Note: the PDK is modified. The flow below ran on IHP SG13G2 with a modified .lib file, in which the cells' delays, pin capacitances and power were randomly rescaled. The results are therefore not those of the original IHP SG13G2. The other PDK files (.lef, .gds, wire RC) are unchanged.

$ cat src/rtl/fetch_unit_pkg.sv
// Shared fetch-path definitions: address width, reset vector and the
// {pc, instruction} entry layout carried through the fetch FIFO.
package fetch_unit_pkg;

  localparam int unsigned XLEN             = 32;
  localparam int unsigned INST_BYTES       = 4;
  localparam logic [31:0] RESET_PC_DEFAULT = 32'h0100_0000;

  localparam int unsigned ENTRY_W      = 64;
  localparam int unsigned ENTRY_PC_MSB = 63;
  localparam int unsigned ENTRY_PC_LSB = 32;
  localparam int unsigned ENTRY_IN_MSB = 31;

  function automatic logic [ENTRY_W-1:0] make_entry(input logic [XLEN-1:0] pc,
                                                    input logic [XLEN-1:0] word);
    return {pc, word};
  endfunction

  function automatic logic [XLEN-1:0] entry_pc(input logic [ENTRY_W-1:0] e);
    return e[ENTRY_PC_MSB:ENTRY_PC_LSB];
  endfunction

  function automatic logic [XLEN-1:0] entry_inst(input logic [ENTRY_W-1:0] e);
    return e[ENTRY_IN_MSB:0];
  endfunction

  // Redirect targets are word-aligned by dropping the two low bits.
  function automatic logic [XLEN-1:0] align_pc(input logic [XLEN-1:0] pc);
    return {pc[XLEN-1:2], 2'b00};
  endfunction

endpackage

$ cat src/rtl/fetch_fifo.sv
// Generic synchronous FIFO with flush; head reads as zero when empty.
// DEPTH must be a power of two so the pointers wrap naturally.
module fetch_fifo #(
  parameter int unsigned WIDTH = 64,
  parameter int unsigned DEPTH = 2,
  localparam int unsigned CNT_W = $clog2(DEPTH + 1)
) (
  input  logic             clock,
  input  logic             reset,
  input  logic             flush,
  input  logic             push,
  input  logic             pop,
  input  logic [WIDTH-1:0] din,
  output logic [CNT_W-1:0] count,
  output logic [WIDTH-1:0] head
);

  localparam int unsigned PTR_W = (DEPTH > 1) ? $clog2(DEPTH) : 1;

  logic [WIDTH-1:0] mem [DEPTH];
  logic [PTR_W-1:0] rd_ptr;
  logic [PTR_W-1:0] wr_ptr;

  always_ff @(posedge clock) begin
    if (reset || flush) begin
      rd_ptr <= '0;
      wr_ptr <= '0;
      count  <= '0;
    end else begin
      if (push) wr_ptr <= wr_ptr + 1'b1;
      if (pop)  rd_ptr <= rd_ptr + 1'b1;
      case ({push, pop})
        2'b10:   count <= count + 1'b1;
        2'b01:   count <= count - 1'b1;
        default: count <= count;
      endcase
    end
  end

  // Storage is not reset; occupancy alone decides what is visible.
  always_ff @(posedge clock) begin
    if (!reset && !flush && push) mem[wr_ptr] <= din;
  end

  assign head = (count != '0) ? mem[rd_ptr] : '0;

endmodule

$ cat src/rtl/fetch_unit.sv
// Instruction fetch: owns the fetch PC, buffers {pc, inst} pairs for decode
// and restarts at execute's redirect target.
module fetch_unit
  import fetch_unit_pkg::*;
#(
  parameter logic [31:0] RESET_PC  = RESET_PC_DEFAULT,
  parameter int unsigned BUF_DEPTH = 2
) (
  input  logic        clock,
  input  logic        reset,
  output logic [31:0] imem_pc,
  output logic        imem_read_write,
  output logic [31:0] imem_data_in,
  input  logic [31:0] imem_data_out,
  input  logic        redirect_valid,
  input  logic [31:0] redirect_pc,
  output logic        inst_valid,
  input  logic        inst_ready,
  output logic [31:0] inst,
  output logic [31:0] inst_pc
);

  localparam int unsigned CNT_W = $clog2(BUF_DEPTH + 1);

  logic [XLEN-1:0]    fpc;
  logic [CNT_W-1:0]   count;
  logic [ENTRY_W-1:0] head;
  logic               full;
  logic               pop;
  logic               push;

  assign full       = (count == CNT_W'(BUF_DEPTH));
  assign inst_valid = (count != '0);
  assign pop        = inst_valid & inst_ready;
  // A full buffer still accepts a fetch when the head leaves the same cycle.
  assign push       = !redirect_valid & (!full | pop);

  always_ff @(posedge clock) begin
    if (reset) begin
      fpc <= RESET_PC;
    end else if (redirect_valid) begin
      fpc <= align_pc(redirect_pc);
    end else if (push) begin
      fpc <= fpc + XLEN'(INST_BYTES);
    end
  end

  fetch_fifo #(
    .WIDTH (ENTRY_W),
    .DEPTH (BUF_DEPTH)
  ) u_fifo (
    .clock (clock),
    .reset (reset),
    .flush (redirect_valid),
    .push  (push),
    .pop   (pop),
    .din   (make_entry(fpc, imem_data_out)),
    .count (count),
    .head  (head)
  );

  assign imem_pc         = fpc;
  assign imem_read_write = 1'b0;
  assign imem_data_in    = '0;
  assign inst            = entry_inst(head);
  assign inst_pc         = entry_pc(head);

endmodule

$ cat config.mk
export PLATFORM = ihp-sg13g2
export DESIGN_NAME = fetch_unit
export DESIGN_NICKNAME = d
export VERILOG_FILES = /design/src/rtl/fetch_unit_pkg.sv /design/src/rtl/fetch_fifo.sv /design/src/rtl/fetch_unit.sv
export SDC_FILE = /design/constraint.sdc
export NUM_CORES = 1
export LEC_CHECK = 0
export ABC_AREA = 1
export BUFFER_PORTS_ARGS = -buffer_cell sg13g2_buf_2
export CORE_MARGIN = 24
export CORE_UTILIZATION = 25
export CTS_CLUSTER_SIZE = 4
export DETAILED_ROUTE_END_ITERATION = 10
export LIB_FILES = /design/modified/sg13g2_stdcell_typ_1p20V_25C.lib
export PLACE_DENSITY = 0.5
export SLEW_MARGIN = 20
export SYNTH_ARGS = -nofsm -noshare
export SYNTH_HDL_FRONTEND = slang
export SYNTH_SLANG_ARGS = --single-unit
$ cat constraint.sdc
create_clock -name clock -period 9 [get_ports clock]
set_input_delay 1.35 -clock clock [delete_from_list [all_inputs] [get_ports clock]]
set_output_delay 1.35 -clock clock [all_outputs]
set_load 0.02 [all_outputs]
$ cat ihp-sg13g2_excerpts/config.mk
# Excerpt of ihp-sg13g2/config.mk
# A value set with ?= is a default, which the design's own settings replace.
export DONT_USE_CELLS += \
sg13g2_lgcp_1 \
sg13g2_sighold \
sg13g2_slgcp_1 \
sg13g2_dfrbp_2
export CORE_MARGIN ?= 17.5
export PLACE_DENSITY ?= 0.65
export MIN_ROUTING_LAYER    ?= Metal2
export MAX_ROUTING_LAYER    ?= Metal5
$ cat ihp-sg13g2_excerpts/tech.lef
# Excerpt of ihp-sg13g2/lef/sg13g2_tech.lef
LAYER Metal2
  TYPE ROUTING ;
  DIRECTION VERTICAL ;
  PITCH 0.48 ;
  WIDTH 0.20 ;
END Metal2
LAYER Metal3
  TYPE ROUTING ;
  DIRECTION HORIZONTAL ;
  PITCH 0.42 ;
  WIDTH 0.20 ;
END Metal3
LAYER Metal4
  TYPE ROUTING ;
  DIRECTION VERTICAL ;
  PITCH 0.48 ;
  WIDTH 0.20 ;
END Metal4
LAYER Metal5
  TYPE ROUTING ;
  DIRECTION HORIZONTAL ;
  PITCH 0.42 ;
  WIDTH 0.20 ;
END Metal5
# Excerpt of ihp-sg13g2/lef/sg13g2_stdcell.lef
SITE CoreSite
  CLASS CORE ;
  SIZE 0.48 BY 3.78 ;
END CoreSite
$ cat ihp-sg13g2_excerpts/setRC.tcl
# Excerpt of ihp-sg13g2/setRC.tcl
# Resistance in kohm and capacitance in pF, per um of wire. Final timing uses extracted values instead.
set_layer_rc -layer Metal2 -resistance 2.53519E-03 -capacitance 1.69121E-04
set_layer_rc -layer Metal3 -resistance 1.54329E-03 -capacitance 1.82832E-04
set_layer_rc -layer Metal4 -resistance 6.31424E-04 -capacitance 1.66454E-04
set_layer_rc -layer Metal5 -resistance 6.84051E-04 -capacitance 8.57431E-05
set_wire_rc -signal -resistance 2.07259E-03 -capacitance 1.73072E-04
set_wire_rc -clock -resistance 2.48603E-03 -capacitance 1.44812E-04
$ cat ihp-sg13g2_excerpts/modified/cells.lib
/* Modified .lib (not the original IHP SG13G2 values) */
/* Excerpt of the modified library that the flow read. Cells: for some kinds of gate, the type with
   the most instances after synthesis of run 1. It also covers part of the worst setup path after
   layout of run 1. Delay tables are given for some arcs of that path, cut to the rows and columns
   near its slews and loads. The other tables are samples, cut to their first index points. Other
   cells, attributes and tables are omitted. */
/* /design/modified/sg13g2_stdcell_typ_1p20V_25C.lib (modified) */
library (sg13g2_stdcell_typ_1p20V_25C) {
  delay_model : table_lookup;
  capacitive_load_unit (1,pf);
  leakage_power_unit : "1pW";
  time_unit : "1ns";
  voltage_unit : "1V";
  nom_voltage : 1.2;
  power_lut_template (POWER_7x7ds1) {
    variable_1 : input_transition_time;
    variable_2 : total_output_net_capacitance;
  }
  lu_table_template (TIMING_DELAY_7x7ds1) {
    variable_1 : input_net_transition;
    variable_2 : total_output_net_capacitance;
  }
  power_lut_template (passive_POWER_7x1ds1) {
    variable_1 : input_transition_time;
  }
  cell (sg13g2_a21oi_1) {
    area : 9.072;
    cell_leakage_power : 128.214;
    pin (Y) {
      direction : "output";
      function : "!((A1*A2)+B1)";
      max_capacitance : 0.3;
    }
    pin (A1) {
      direction : "input";
      capacitance : 0.00244128;
    }
    pin (A2) {
      direction : "input";
      capacitance : 0.00247009;
    }
    pin (B1) {
      direction : "input";
      capacitance : 0.00233141;
    }
  }
  cell (sg13g2_a21oi_2) {
    area : 14.5152;
    pin (Y) {
      direction : "output";
      function : "!((A1*A2)+B1)";
      max_capacitance : 0.6;
      timing () {
        related_pin : "A1";
        timing_sense : negative_unate;
        timing_type : combinational;
        cell_rise (TIMING_DELAY_7x7ds1) {
          index_1 ("0.0966, 0.174, 0.3294");
          index_2 ("0.001, 0.0468");
          values ( \
            "0.0699898, 0.219329", \
            "0.0834492, 0.247542", \
            "0.0989965, 0.297132" \
          );
        }
      }
    }
    pin (A1) {
      direction : "input";
      capacitance : 0.00470856;
    }
    pin (A2) {
      direction : "input";
      capacitance : 0.00492503;
    }
    pin (B1) {
      direction : "input";
      capacitance : 0.00456849;
    }
  }
  cell (sg13g2_buf_1) {
    area : 7.2576;
    cell_leakage_power : 111.42;
    pin (X) {
      direction : "output";
      function : "A";
      max_capacitance : 0.3;
      timing () {
        related_pin : "A";
        timing_sense : positive_unate;
        timing_type : combinational;
        cell_rise (TIMING_DELAY_7x7ds1) {
          index_1 ("0.0186, 0.0966");
          index_2 ("0.001, 0.0234");
          values ( \
            "0.0506949, 0.117621", \
            "0.0846338, 0.152213" \
          );
        }
      }
    }
    pin (A) {
      direction : "input";
      capacitance : 0.00187861;
    }
  }
  cell (sg13g2_dfrbpq_1) {
    area : 48.9888;
    cell_leakage_power : 418.623;
    pin (Q) {
      direction : "output";
      function : "IQ";
      max_capacitance : 0.3;
      timing () {
        related_pin : "CLK";
        timing_sense : non_unate;
        timing_type : rising_edge;
        cell_rise (TIMING_DELAY_7x7ds1) {
          index_1 ("0.0186, 0.0966, 0.174");
          index_2 ("0.0234, 0.039");
          values ( \
            "0.299101, 0.357577", \
            "0.350598, 0.409231", \
            "0.385088, 0.443706" \
          );
        }
      }
    }
    pin (CLK) {
      direction : "input";
      capacitance : 0.00279738;
      internal_power () {
        rise_power (passive_POWER_7x1ds1) {
          index_1 ("0.0186, 0.0966, 0.174");
          values ( \
            "0.00784323, 0.00756895, 0.0075877" \
          );
        }
      }
    }
    pin (D) {
      direction : "input";
      capacitance : 0.00143382;
    }
    pin (RESET_B) {
      direction : "input";
      capacitance : 0.00513753;
    }
    ff (IQ,IQN) {
      clear : "RESET_B'";
      clocked_on : "CLK";
      next_state : "D";
    }
  }
  cell (sg13g2_inv_1) {
    area : 5.4432;
    cell_leakage_power : 57.3329;
    pin (Y) {
      direction : "output";
      function : "!(A)";
      max_capacitance : 0.3;
      timing () {
        related_pin : "A";
        timing_sense : negative_unate;
        timing_type : combinational;
        cell_rise (TIMING_DELAY_7x7ds1) {
          index_1 ("0.0186, 0.0966");
          index_2 ("0.001, 0.0234");
          values ( \
            "0.0265285, 0.109517", \
            "0.0513851, 0.164319" \
          );
        }
      }
    }
    pin (A) {
      direction : "input";
      capacitance : 0.00321154;
    }
  }
  cell (sg13g2_nand2_1) {
    area : 7.2576;
    cell_leakage_power : 78.8082;
    pin (Y) {
      direction : "output";
      function : "!(A*B)";
      max_capacitance : 0.3;
      timing () {
        related_pin : "A";
        timing_sense : negative_unate;
        timing_type : combinational;
        cell_rise (TIMING_DELAY_7x7ds1) {
          index_1 ("0.0186, 0.0966");
          index_2 ("0.001, 0.0234");
          values ( \
            "0.0293062, 0.11205", \
            "0.0563802, 0.167072" \
          );
        }
      }
      internal_power () {
        related_pin : "B";
        rise_power (POWER_7x7ds1) {
          index_1 ("0.0186, 0.0966, 0.174");
          index_2 ("0.001, 0.0234");
          values ( \
            "0.00145779, 0.00156805", \
            "0.00134379, 0.00146632", \
            "0.00143073, 0.00142023" \
          );
        }
      }
    }
    pin (A) {
      direction : "input";
      capacitance : 0.0023376;
    }
    pin (B) {
      direction : "input";
      capacitance : 0.00241228;
    }
  }
  cell (sg13g2_nand3_1) {
    area : 9.072;
    pin (Y) {
      direction : "output";
      function : "!(A*B*C)";
      max_capacitance : 0.3;
      timing () {
        related_pin : "A";
        timing_sense : negative_unate;
        timing_type : combinational;
        cell_fall (TIMING_DELAY_7x7ds1) {
          index_1 ("0.0186, 0.0966, 0.174");
          index_2 ("0.001, 0.0234");
          values ( \
            "0.0566692, 0.232513", \
            "0.0895526, 0.280034", \
            "0.110467, 0.325504" \
          );
        }
      }
    }
    pin (A) {
      direction : "input";
      capacitance : 0.00233261;
    }
    pin (B) {
      direction : "input";
      capacitance : 0.00243769;
    }
    pin (C) {
      direction : "input";
      capacitance : 0.00241313;
    }
  }
  cell (sg13g2_nand4_1) {
    area : 10.8864;
    pin (Y) {
      direction : "output";
      function : "!(A*B*C*D)";
      max_capacitance : 0.3;
      timing () {
        related_pin : "A";
        timing_sense : negative_unate;
        timing_type : combinational;
        cell_fall (TIMING_DELAY_7x7ds1) {
          index_1 ("0.0966, 0.174, 0.3294");
          index_2 ("0.001, 0.0234, 0.039");
          values ( \
            "0.107436, 0.347656, 0.50628", \
            "0.131197, 0.390541, 0.550163", \
            "0.165204, 0.468043, 0.635606" \
          );
        }
      }
    }
    pin (A) {
      direction : "input";
      capacitance : 0.00232553;
    }
    pin (B) {
      direction : "input";
      capacitance : 0.00243838;
    }
    pin (C) {
      direction : "input";
      capacitance : 0.00245355;
    }
    pin (D) {
      direction : "input";
      capacitance : 0.00242947;
    }
  }
  cell (sg13g2_nor2_1) {
    area : 7.2576;
    cell_leakage_power : 67.168;
    pin (Y) {
      direction : "output";
      function : "!(A+B)";
      max_capacitance : 0.3;
    }
    pin (A) {
      direction : "input";
      capacitance : 0.00243254;
    }
    pin (B) {
      direction : "input";
      capacitance : 0.00233525;
    }
  }
  cell (sg13g2_nor2b_2) {
    area : 12.7008;
    pin (Y) {
      direction : "output";
      function : "!(A+!B_N)";
      max_capacitance : 0.6;
      timing () {
        related_pin : "A";
        timing_sense : negative_unate;
        timing_type : combinational;
        cell_rise (TIMING_DELAY_7x7ds1) {
          index_1 ("0.0966, 0.174, 0.3294");
          index_2 ("0.001, 0.0468, 0.078");
          values ( \
            "0.0892712, 0.351903, 0.509049", \
            "0.107364, 0.41033, 0.569718", \
            "0.132503, 0.510975, 0.687009" \
          );
        }
      }
    }
    pin (A) {
      direction : "input";
      capacitance : 0.00453732;
    }
    pin (B_N) {
      direction : "input";
      capacitance : 0.00214438;
    }
  }
  cell (sg13g2_nor3_2) {
    area : 16.3296;
    pin (Y) {
      direction : "output";
      function : "!(A+B+C)";
      max_capacitance : 0.6;
      timing () {
        related_pin : "C";
        timing_sense : negative_unate;
        timing_type : combinational;
        cell_rise (TIMING_DELAY_7x7ds1) {
          index_1 ("0.3294, 0.6408");
          index_2 ("0.001, 0.0468");
          values ( \
            "0.179895, 0.648686", \
            "0.229172, 0.81764" \
          );
        }
      }
    }
    pin (A) {
      direction : "input";
      capacitance : 0.00460775;
    }
    pin (B) {
      direction : "input";
      capacitance : 0.00460144;
    }
    pin (C) {
      direction : "input";
      capacitance : 0.00445748;
    }
  }
  cell (sg13g2_o21ai_1) {
    area : 9.072;
    cell_leakage_power : 144.37;
    pin (Y) {
      direction : "output";
      function : "!((A1+A2)*B1)";
      max_capacitance : 0.3;
      timing () {
        related_pin : "A1";
        timing_sense : negative_unate;
        timing_type : combinational;
        cell_rise (TIMING_DELAY_7x7ds1) {
          index_1 ("0.0186, 0.0966");
          index_2 ("0.001, 0.0234");
          values ( \
            "0.0882308, 0.295188", \
            "0.12586, 0.337962" \
          );
        }
      }
      internal_power () {
        related_pin : "B1";
        rise_power (POWER_7x7ds1) {
          index_1 ("0.0186, 0.0966");
          index_2 ("0.001, 0.0234");
          values ( \
            "0.00162257, 0.00211461", \
            "0.00147563, 0.00188848" \
          );
        }
      }
    }
    pin (A1) {
      direction : "input";
      capacitance : 0.00286582;
    }
    pin (A2) {
      direction : "input";
      capacitance : 0.00283951;
    }
    pin (B1) {
      direction : "input";
      capacitance : 0.00272819;
    }
  }
  cell (sg13g2_tiehi) {
    area : 7.2576;
    cell_leakage_power : 91.1638;
    pin (L_HI) {
      direction : "output";
      function : "1";
    }
  }
  cell (sg13g2_xnor2_1) {
    area : 14.5152;
    cell_leakage_power : 167.5;
    pin (Y) {
      direction : "output";
      function : "!(A^B)";
      max_capacitance : 0.3;
      timing () {
        related_pin : "A";
        timing_sense : non_unate;
        timing_type : combinational;
        cell_rise (TIMING_DELAY_7x7ds1) {
          index_1 ("0.0186, 0.0966, 0.174");
          index_2 ("0.001, 0.0234");
          values ( \
            "0.0712589, 0.244204", \
            "0.107339, 0.286344", \
            "0.129752, 0.322741" \
          );
        }
      }
    }
    pin (A) {
      direction : "input";
      capacitance : 0.00601532;
    }
    pin (B) {
      direction : "input";
      capacitance : 0.00544449;
    }
  }
}
(results with the modified .lib)
* Word-level counts from Yosys, hierarchy flattened
Memory sizes are Yosys's and may differ from the RTL's. A register that Yosys moved wholly into a read port is not among the register bits.
Index checks and enable logic that the tools add are counted.
** Storage, ports and cells
- Register bits after elaboration :: 36
- Bits in latches :: 0
- Bits in writable memories :: 128
- Bits in read-only memories :: 0
- Input bits :: 68
- Output and inout bits :: 130
- Logic and storage cells :: 35
- Memories kept :: 1
** Operators by class
- Add/subtract/negate cells :: 5
- $mul :: 0
- Div/mod/pow operators :: 0
- Magnitude comparators :: 0
- Eq/ne operators :: 3
- Shift operators :: 0
- Mux-type cells :: 8
- Bitwise logic cells :: 3
- Reduce and logical (&&, ||, !) cells :: 10
** Memory list
- u_fifo.mem :: words 2, bits a word 64, rd ports 1, clocked after memory_dff 1, write ports 1, line fetch_fifo.sv:20 : logic [WIDTH-1:0] mem [DEPTH];
** Operators with widths (count)
- 32-bit 2-to-1 mux :: 2
- 64-bit 2-to-1 mux :: 1
- 32-bit by 3-bit adder with 32-bit output (second input constant) :: 1
- 2-bit nonzero test :: 3
- 2-bit == test (second input constant) :: 2
- 1-bit 2-to-1 mux :: 4
- 2-bit one-hot mux with 2 select lines :: 1
- 1-bit zero test :: 3
- 1-bit adder (second input constant) :: 2
- 2-bit by 1-bit adder with 2-bit output (second input constant) :: 1
- 1-bit bitwise AND :: 2
- 2-bit by 1-bit == test with 1-bit output (second input constant) :: 1
- 1-bit logical AND :: 2
- 2-bit OR reduction :: 1
- 2-bit by 1-bit subtractor with 2-bit output (second input constant) :: 1
- 1-bit logical OR :: 1
- 1-bit OR :: 1

* Depth between registers and ports, before layout
Gate-level depths: netlist of run 1.
- Depth in word-level cells :: 7
- Depth in mapped cells :: 16
- Depth with buffers taken out :: 16

* Cells and area by module
A second synthesis of run 1 with hierarchy kept.
** Second synthesis, totals
- Cell total of the unflattened synthesis :: 987
- Area, all modules :: 15176.4 um^2
** By module, submodules not included
- fetch_fifo :: times used 1, cells each 723, area each 11686.6 um^2, seq. area each 6515.5 um^2
- fetch_unit :: times used 1, cells each 264, area each 3489.9 um^2, seq. area each 1469.7 um^2

* Worst setup path after synthesis of run 1
Ideal clock, no wire load.
- Path type :: reg-to-reg
- Start :: register fpc[3] (netlist: imem_pc[3])
- End :: register fpc[29] (netlist: imem_pc[29])
- Library setup time :: 0.168 ns
- Data arrival time :: 3.081 ns
- Data required time :: 8.832 ns
- Setup slack :: 5.751 ns
- Cell stages (with the launch flop) :: 17
- Buffers on the path :: 0
- Period minus slack after synthesis :: 3.249 ns
- Cells stage by stage :: dfrbpq_1 -> nand3_1 -> nor2b_2 -> nand4_1 -> nor3_2 -> nand4_1 -> nor2_2 -> nand4_1 -> nor2_2 -> nand4_1 -> nor2_2 -> nand4_1 -> nor2_2 -> nand2_2 -> nand2_1 -> nand3_1 -> a21oi_2
** Between the ends
- Word-level cells in the longest chain between the ends :: 3
** Ends and longest elaborated chain
- start: declaration :: line fetch_unit.sv:25 : logic [XLEN-1:0] fpc;
- start signal: assignment :: line fetch_unit.sv:42 : fpc <= align_pc(redirect_pc);
- start signal: assignment :: line fetch_unit.sv:44 : fpc <= fpc + XLEN'(INST_BYTES);
- 32-bit by 3-bit adder with 32-bit output :: line fetch_unit.sv:44
- 32-bit 2-to-1 mux :: line fetch_unit.sv:43 : end else if (push) begin
- 32-bit 2-to-1 mux :: line fetch_unit.sv:41 : end else if (redirect_valid) begin
No other way between the ends. The select of a mux whose other input is x is not followed.
A chain may end at the register's enable or synchronous reset.

* Final worst setup path of run 1
- Start :: register fpc[2] (netlist: imem_pc[2])
- End :: register fpc[28] (netlist: imem_pc[28])
Same word-level chain as after synthesis.

* Cells and area after synthesis of run 1, for the excerpt's cell types
** Instances and area
- o21ai_1 :: count 195, area of all instances 1769.0 um^2
- dfrbpq_1 :: count 159, area of all instances 7789.2 um^2
- nand2_1 :: count 157, area of all instances 1139.4 um^2
- inv_1 :: count 139, area of all instances 756.6 um^2
- buf_1 :: count 97, area of all instances 704.0 um^2
- a21oi_1 :: count 92, area of all instances 834.6 um^2
- nand3_1 :: count 30, area of all instances 272.2 um^2
- nand4_1 :: count 11, area of all instances 119.8 um^2
- nor2_1 :: count 9, area of all instances 65.3 um^2
- a21oi_2 :: count 3, area of all instances 43.5 um^2
- xnor2_1 :: count 2, area of all instances 29.0 um^2
- nor3_2 :: count 1, area of all instances 16.3 um^2
- nor2b_2 :: count 1, area of all instances 12.7 um^2
- tiehi :: count 1, area of all instances 7.3 um^2
- other types (12) :: count 48, area of all instances 528.7 um^2
- all cells :: count 945, area of all instances 14087.8 um^2

* Slew, load and delay along the final worst setup path of run 1
Loads are pin plus wire capacitance. Wire resistance can move a delay away from a plain table lookup.
** Start of the path
- Path type :: reg-to-reg
- Launch clock arrival :: 0.3520 ns
** Arcs
- dfrbpq_1 :: timing arc CLK -> Q, transitions rise -> rise, input wire delay 0.0000 ns, input transition 0.0262 ns, output load 0.0245 pF, arc delay 0.3081 ns, output arrival 0.6601 ns
- nand3_1 :: timing arc A -> Y, transitions rise -> fall, input wire delay 0.0002 ns, input transition 0.1421 ns, output load 0.0203 pF, arc delay 0.2780 ns, output arrival 0.9383 ns
- nor2b_2 :: timing arc A -> Y, transitions fall -> rise, input wire delay 0.0002 ns, input transition 0.2566 ns, output load 0.0103 pF, arc delay 0.1902 ns, output arrival 1.1287 ns
- nand4_1 :: timing arc A -> Y, transitions rise -> fall, input wire delay 0.0001 ns, input transition 0.1604 ns, output load 0.0217 pF, arc delay 0.3635 ns, output arrival 1.4922 ns
- nor3_2 :: timing arc C -> Y, transitions fall -> rise, input wire delay 0.0005 ns, input transition 0.3538 ns, output load 0.0139 pF, arc delay 0.3183 ns, output arrival 1.8110 ns
- nand4_1 :: timing arc A -> Y, transitions rise -> fall, input wire delay 0.0002 ns, input transition 0.2796 ns, output load 0.0115 pF, arc delay 0.2896 ns, output arrival 2.1008 ns
- nor2_2 :: timing arc B -> Y, transitions fall -> rise, input wire delay 0.0001 ns, input transition 0.2517 ns, output load 0.0112 pF, arc delay 0.2114 ns, output arrival 2.3123 ns
- nand4_1 :: timing arc A -> Y, transitions rise -> fall, input wire delay 0.0001 ns, input transition 0.1723 ns, output load 0.0130 pF, arc delay 0.2691 ns, output arrival 2.5815 ns
- nor2_2 :: timing arc B -> Y, transitions fall -> rise, input wire delay 0.0001 ns, input transition 0.2410 ns, output load 0.0122 pF, arc delay 0.2161 ns, output arrival 2.7978 ns
- nand4_1 :: timing arc A -> Y, transitions rise -> fall, input wire delay 0.0001 ns, input transition 0.1763 ns, output load 0.0129 pF, arc delay 0.2703 ns, output arrival 3.0681 ns
- nor2_2 :: timing arc B -> Y, transitions fall -> rise, input wire delay 0.0002 ns, input transition 0.2414 ns, output load 0.0120 pF, arc delay 0.2144 ns, output arrival 3.2827 ns
- nand4_1 :: timing arc A -> Y, transitions rise -> fall, input wire delay 0.0001 ns, input transition 0.1803 ns, output load 0.0156 pF, arc delay 0.3024 ns, output arrival 3.5851 ns
- nor2_2 :: timing arc B -> Y, transitions fall -> rise, input wire delay 0.0002 ns, input transition 0.2764 ns, output load 0.0236 pF, arc delay 0.3324 ns, output arrival 3.9177 ns
- nand2_2 :: timing arc A -> Y, transitions rise -> fall, input wire delay 0.0003 ns, input transition 0.2703 ns, output load 0.0077 pF, arc delay 0.1230 ns, output arrival 4.0410 ns
- nand2_1 :: timing arc A -> Y, transitions fall -> rise, input wire delay 0.0001 ns, input transition 0.0925 ns, output load 0.0027 pF, arc delay 0.0633 ns, output arrival 4.1044 ns
- nand3_1 :: timing arc A -> Y, transitions rise -> fall, input wire delay 0.0000 ns, input transition 0.0547 ns, output load 0.0106 pF, arc delay 0.1504 ns, output arrival 4.2549 ns
- a21oi_2 :: timing arc A1 -> Y, transitions fall -> rise, input wire delay 0.0002 ns, input transition 0.1457 ns, output load 0.0020 pF, arc delay 0.0821 ns, output arrival 4.3371 ns
** At the end point
- Data arrival time :: 4.3371 ns
- Data required time :: 9.1888 ns
- Setup slack :: 4.8516 ns

(results with the modified .lib)
==> flow_summary.toml, run 1 <==
[grt]
antenna_found_initial = 0
track_usage_pct = 5.11
grt_max_degree = 17
gr-total-overflow = 0
grt_pass1_vias = 7401
grt_pass1_wl_um = 48100

[timing]
fin_crit_ns = 4.15
setup_viol = 0
max_freq_ghz = 0.241
finalMaxSlewViolations = 0
worst_slew_pin_slew_ns = 0.689
setup_ws_ns = 4.85
hold_viol = 0
totalNegativeSetupSlack_ns = 0
rsz0062_at_grt = "no"
slew_headroom_pct = 72.5
fanout_violations = 1
skew_ns = 0.00575
finalCritPeriodShare_pct = 46.1

[power]
leakage_uw = 3.62
switching_share_pct = 20.9
p_sw_uw = 357
vdd_drop_max_v = 0.00163
power_density_nw_per_um2 = 93.0
intPower_uw = 1350
power_frac_comb_pct = 8.4
seqPwrFrac_pct = 46.6
pwr-share-clk_pct = 45.0

[drt]
viasPerCell = 5.07
drt_iter0_drc = 268
wl_per_cell_um = 23.7
drc = 0
drt_pass1_iterations = 4
drt-metal2-wl_um = 16700
routed_wl_um = 31700
ant_nets = 0
wl_metal4_um = 244
vias = 6773
wl_metal3_um = 14800

[layout]
fin_util_pct = 33.0
n_antenna_cell = 0
stdcell_count = 1337
synthToLayoutAreaGrowth_pct = 30.3
nNetsFinal = 1406
layout-drive-gt1-share_pct = 16.5

[floorplanning]
core_um2 = 55600
taps = 0
core.rowCount = 62
dieArea_um2 = 81400
chipWidth_um = 285
io_pins = 198
dieHeight_um = 285
start_util_pct = 25.4

[synthesis]
avgSynthCellArea_um2 = 14.9
syn_inst = 945
synthesis.area_um2 = 14100
synth_top_cells_by_area = "dfrbpq_1 55%, o21ai_1 13%, nand2_1 8.1%, a21oi_1 5.9%, inv_1 5.4%"
ys_seq_area_share_pct = 55.3
yosysTopAreaCell = "dfrbpq_1"
ys_ff_latch = 159
ys_warn_count = 1
synth_top_area_share_pct = 55.3
ys_types = 26

[run]
maxCapViolations = 0

[min_path]
hold-path-cell-count = 1
hold_class = "reg2reg"

[status]
violations = "fanout limit"
status = "finished, violations left"

[clock_network]
clkLatencyLatePin_ns = 0.36
cts-buffers-inserted = 49
clkSinkCount = 159
cts-resized-gates = 0
tritoncts = "built"
clk_pin_slew_worst_paths_ns = 0.03
cts_buffer_depth = 3
root_buffer = "buf_8"
cts_max_level = 5
postCtsHoldBufs = 0
postCtsSetupBuffers = 0

[critical_path]
r2r_end = "imem_pc[28]"
cp-start-kind = "register"
r2r_setup_slack_ns = 4.85
worst-setup-path-type = "reg2reg"
required_ns = 9.19
crit_path_end = "imem_pc[28]"
startpoint = "imem_pc[2]"
rr_startpoint = "imem_pc[2]"
crit_arrival_ns = 4.34
end_kind = "register"
crit_fanout = 5
reg2regPathDepth = 16

[placement]
port_buffers = 158
placedCellCount = 1287
gp_congestion = 0.522
dp_hpwl_um = 25000
place_ws_ns = 4.89
## worst max-delay path, stage by stage (launching register included)
cell	delay, ns
dfrbpq_1	0.31
nand3_1	0.28
nor2b_2	0.19
nand4_1	0.36
nor3_2	0.32
nand4_1	0.29
nor2_2	0.21
nand4_1	0.27
nor2_2	0.22
nand4_1	0.27
nor2_2	0.21
nand4_1	0.30
nor2_2	0.33
nand2_2	0.12
nand2_1	0.06
nand3_1	0.15
a21oi_2	0.08
## worst min-delay path by stage
stage / startpoint / endpoint / slack, ns
floorplan: u_fifo.rd_ptr / register / 0.34
global placement: u_fifo.rd_ptr / u_fifo.rd_ptr / 0.35
detailed placement: u_fifo.rd_ptr / register / 0.36
CTS: u_fifo.rd_ptr / register / 0.36
global route: u_fifo.rd_ptr / register / 0.39
finish: u_fifo.rd_ptr / register / 0.37
## sequential cells by signal, summed over array words and instances (netlist names), named ones only
signal         flops
imem_pc           30
u_fifo.count       2
u_fifo.mem       124
u_fifo.rd_ptr      1
u_fifo.wr_ptr      1
## layer usage
metal	track usage (%)	share of wire, %
Metal3	8.87	47
Metal2	11.8	53
Metal4	0	0.77
Metal5	0	0
## metrics by stage
step	instance area, um^2	hold WS (ns)	total power [uW]
after floorplan	15500	0.337	890
after global placement	16800	0.353	941
after detailed placement	16800	0.357	944
after CTS	18400	0.364	1730
after global routing	18400	0.392	1790
final	18400	0.368	1710
## synth_stat cells
cell type,n
a22oi_1,28
nor2b_2,1
buf_2,1
dfrbpq_1,159
nand2_1,157
a21oi_2,3
o21ai_1,195
buf_8,1
nor3_1,1
xnor2_1,2
nand4_1,11
nor2_1,9
nand3_1,30
inv_1,139
nand2_2,3
a21oi_1,92
nor2_2,4
nand3b_1,1
a221oi_1,1
a21o_1,1
xor2_1,1
tiehi,1
nor3_2,1
tielo,1
nor2b_1,5
buf_1,97
## logic make-up after synthesis
logic type	count (synthesis)	synth area share [%]
other cells	2	0.103
buf+inv	238	10.6
compound gates	320	21.1
simple gates	223	12.6
xor+xnor	3	0.309
flops	159	55.3
## power groups by stage
stage	sequential, uW	combinational [uW]	clock (uW)
global route	803	168	818
CTS	796	144	785
detailed placement	801	143	0
finish	796	143	768
floorplan	797	93.1	0
global placement	800	141	0
## area by class of cell
class | instances | area [um^2]
tie | 196 | 1420
sequential | 159 | 7790
multi-input combinational | 546 | 4790
inverter | 139 | 757
timing repair buffer | 247 | 2080
fill | 3776 | 37200
clock buffer | 50 | 1520
## cell usage in the layout (no fill, tap or decap), types with 28 or more instances in the layout
cell type  Yosys  routed
a22oi_1       28      28
dfrbpq_1     159     159
inv_1        139     139
a21oi_1       92      92
buf_1         97      89
tiehi          1     159
tielo          1      37
buf_8          1      33
nand3_1       30      30
buf_2          1     158
nand2_1      157     157
o21ai_1      195     195
(Power assumes the default switching activity.)
==> inputs of run 2 (changes only) <==
PLACE_DENSITY = 0.52   (was 0.5)
clock period = 3.5 ns   (was 9 ns; I/O delays follow)
(results with the modified .lib)
==> flow_summary.toml, run 2 (synthesis results as in run 1) <==
[timing]
skew_ns = 0.0179
worst_slew_pin_slew_ns = 0.717
hold_viol = 0
fanout_violations = 1
rsz0062_at_grt = "yes"
max_freq_ghz = 0.307
setup_viol = 0
finalCritPeriodShare_pct = 93.1
fin_crit_ns = 3.26
finalMaxSlewViolations = 0
slew_headroom_pct = 71.4

[layout]
layout-drive-gt1-share_pct = 17.8
seq_area_um2 = 7790
largest_reg_flops = 124
nNetsFinal = 1441
stdcell_count = 1372
fin_util_pct = 33.6
final_common_cell = "o21ai_1"
multi_input_area_um2 = 4800
fin_area_um2 = 18700
fillCellCount = 3723
layout_common_cells = "195 x o21ai_1, 178 x buf_2, 159 x tiehi"
synthToLayoutAreaGrowth_pct = 32.5
top_register = "u_fifo.mem"
n_antenna_cell = 0

[drt]
routed_wl_um = 33400
viasPerCell = 5.04
vias = 6915
drt_pass1_iterations = 4
drt_iter0_drc = 313
wl_per_cell_um = 24.4
ant_nets = 0
drc = 0

[clock_network]
root_buffer = "buf_8"
tritoncts = "built"
clkLatencyLatePin_ns = 0.36
cts_max_level = 5
cts-buffers-inserted = 49
clk_pin_slew_worst_paths_ns = 0.03
clkSinkCount = 159
postCtsHoldBufs = 0
cts_buffer_depth = 3

[floorplanning]
chipWidth_um = 285
dieArea_um2 = 81400
dieHeight_um = 285
core.rowCount = 62
taps = 0
core_um2 = 55600
io_pins = 198
start_util_pct = 25.4

[grt]
grt_max_degree = 17
track_usage_pct = 5.28
metal2_usage_pct = 12.3
grt_pass1_vias = 7234
grt.busiest_layer = "Metal2"
antenna_found_initial = 0
use_metal3_pct = 9.08
gr-total-overflow = 0
grt_pass1_wl_um = 49600
grt_use_metal4_pct = 0

[critical_path]
cp_slowest_cell = "dfrbpq_2"
cp_num_buf_inv = 6
crit_chain = "nand3_1 > nor2b_2 > nand4_1 > buf_2 > nor3_2 > nand4_1 > buf_2 > nor2_2 > nand4_1 > buf_2 > nor2_2 > nand4_1 > buf_2 > nor2_2 > nand4_1 > buf_1 > nor2_2 > buf_2 > nand2_2 > nand2_1 > nand3_1 > a21oi_2"
slowest_delay_ns = 0.25
cp-start-kind = "register"
worst-setup-path-type = "reg2reg"
crit_arrival_ns = 3.44
crit_fanout = 3
required_ns = 3.69
cp_top_family = "simple AND/OR/NAND/NOR gates"
end_kind = "register"

[placement]
gp_congestion = 0.526
placed_area_um2 = 17000
dp_hpwl_um = 26100
placedCellCount = 1299
port_buffers = 158

[status]
status = "finished, violations left"
violations = "fanout limit"

[power]
vdd_drop_max_v = 0.00637
leakage_uw = 3.60
power_density_nw_per_um2 = 235

[min_path]
hold_class = "reg2reg"

[run]
maxCapViolations = 0
-- run 2: changes by cell type in the layout (fill, tap and decap cells not counted) --
cell and delta:
buf_1 +14, buf_2 +20, buf_8 +1, dfrbpq_1 -2, dfrbpq_2 +2, nor2b_1 -1, nor2b_2 +1
-- run 2: path summary, 6_finish.rpt --
kind            startpoint     endpoint  slack [ns]  cells after the start
min          u_fifo.rd_ptr     register        0.36                      1
min reg2reg  u_fifo.rd_ptr     register        0.36                      1
max             imem_pc[4]  imem_pc[29]        0.24                     22
max reg2reg     imem_pc[4]  imem_pc[29]        0.24                     22
-- run 2: timing repair --
action	in CTS	in global routing
pin swaps	3	10
setup buffers	9	14
gates resized for setup	0	5
endpoints found under the hold margin	0	0
setup endpoints to repair	6	7
cloned	0	0
-- run 2: cell type report --
type | instances | area share (%)
tie | 196 | 7.62
sequential | 159 | 41.7
clock buffer | 50 | 8.13
timing repair buffer | 282 | 12.8
multi-input combinational | 546 | 25.7
inverter | 139 | 4.05
-- run 2: power by group --
part | internal, uW | switching [uW]
combinational | 135 | 241
sequential | 1970 | 77.8
clock | 1360 | 608
-- run 2: per-stage QoR --
step	worst slack (ns)	hold slack [ns]	TNS [ns]	power, uW
after floorplan	0.251	0.337	0	2290
after detailed placement	-0.376	0.356	-1.82	2440
after global placement	-0.276	0.354	-1.25	2430
after global routing	-0.0714	0.326	-0.200	4620
final	0.241	0.363	0	4400
after CTS	0.0549	0.367	0	4440
-- run 2: routing by layer --
metal	share of wire, %	wire [um]
Metal5	0.0060	2
Metal4	0.41	137
Metal3	46	15400
Metal2	54	17900
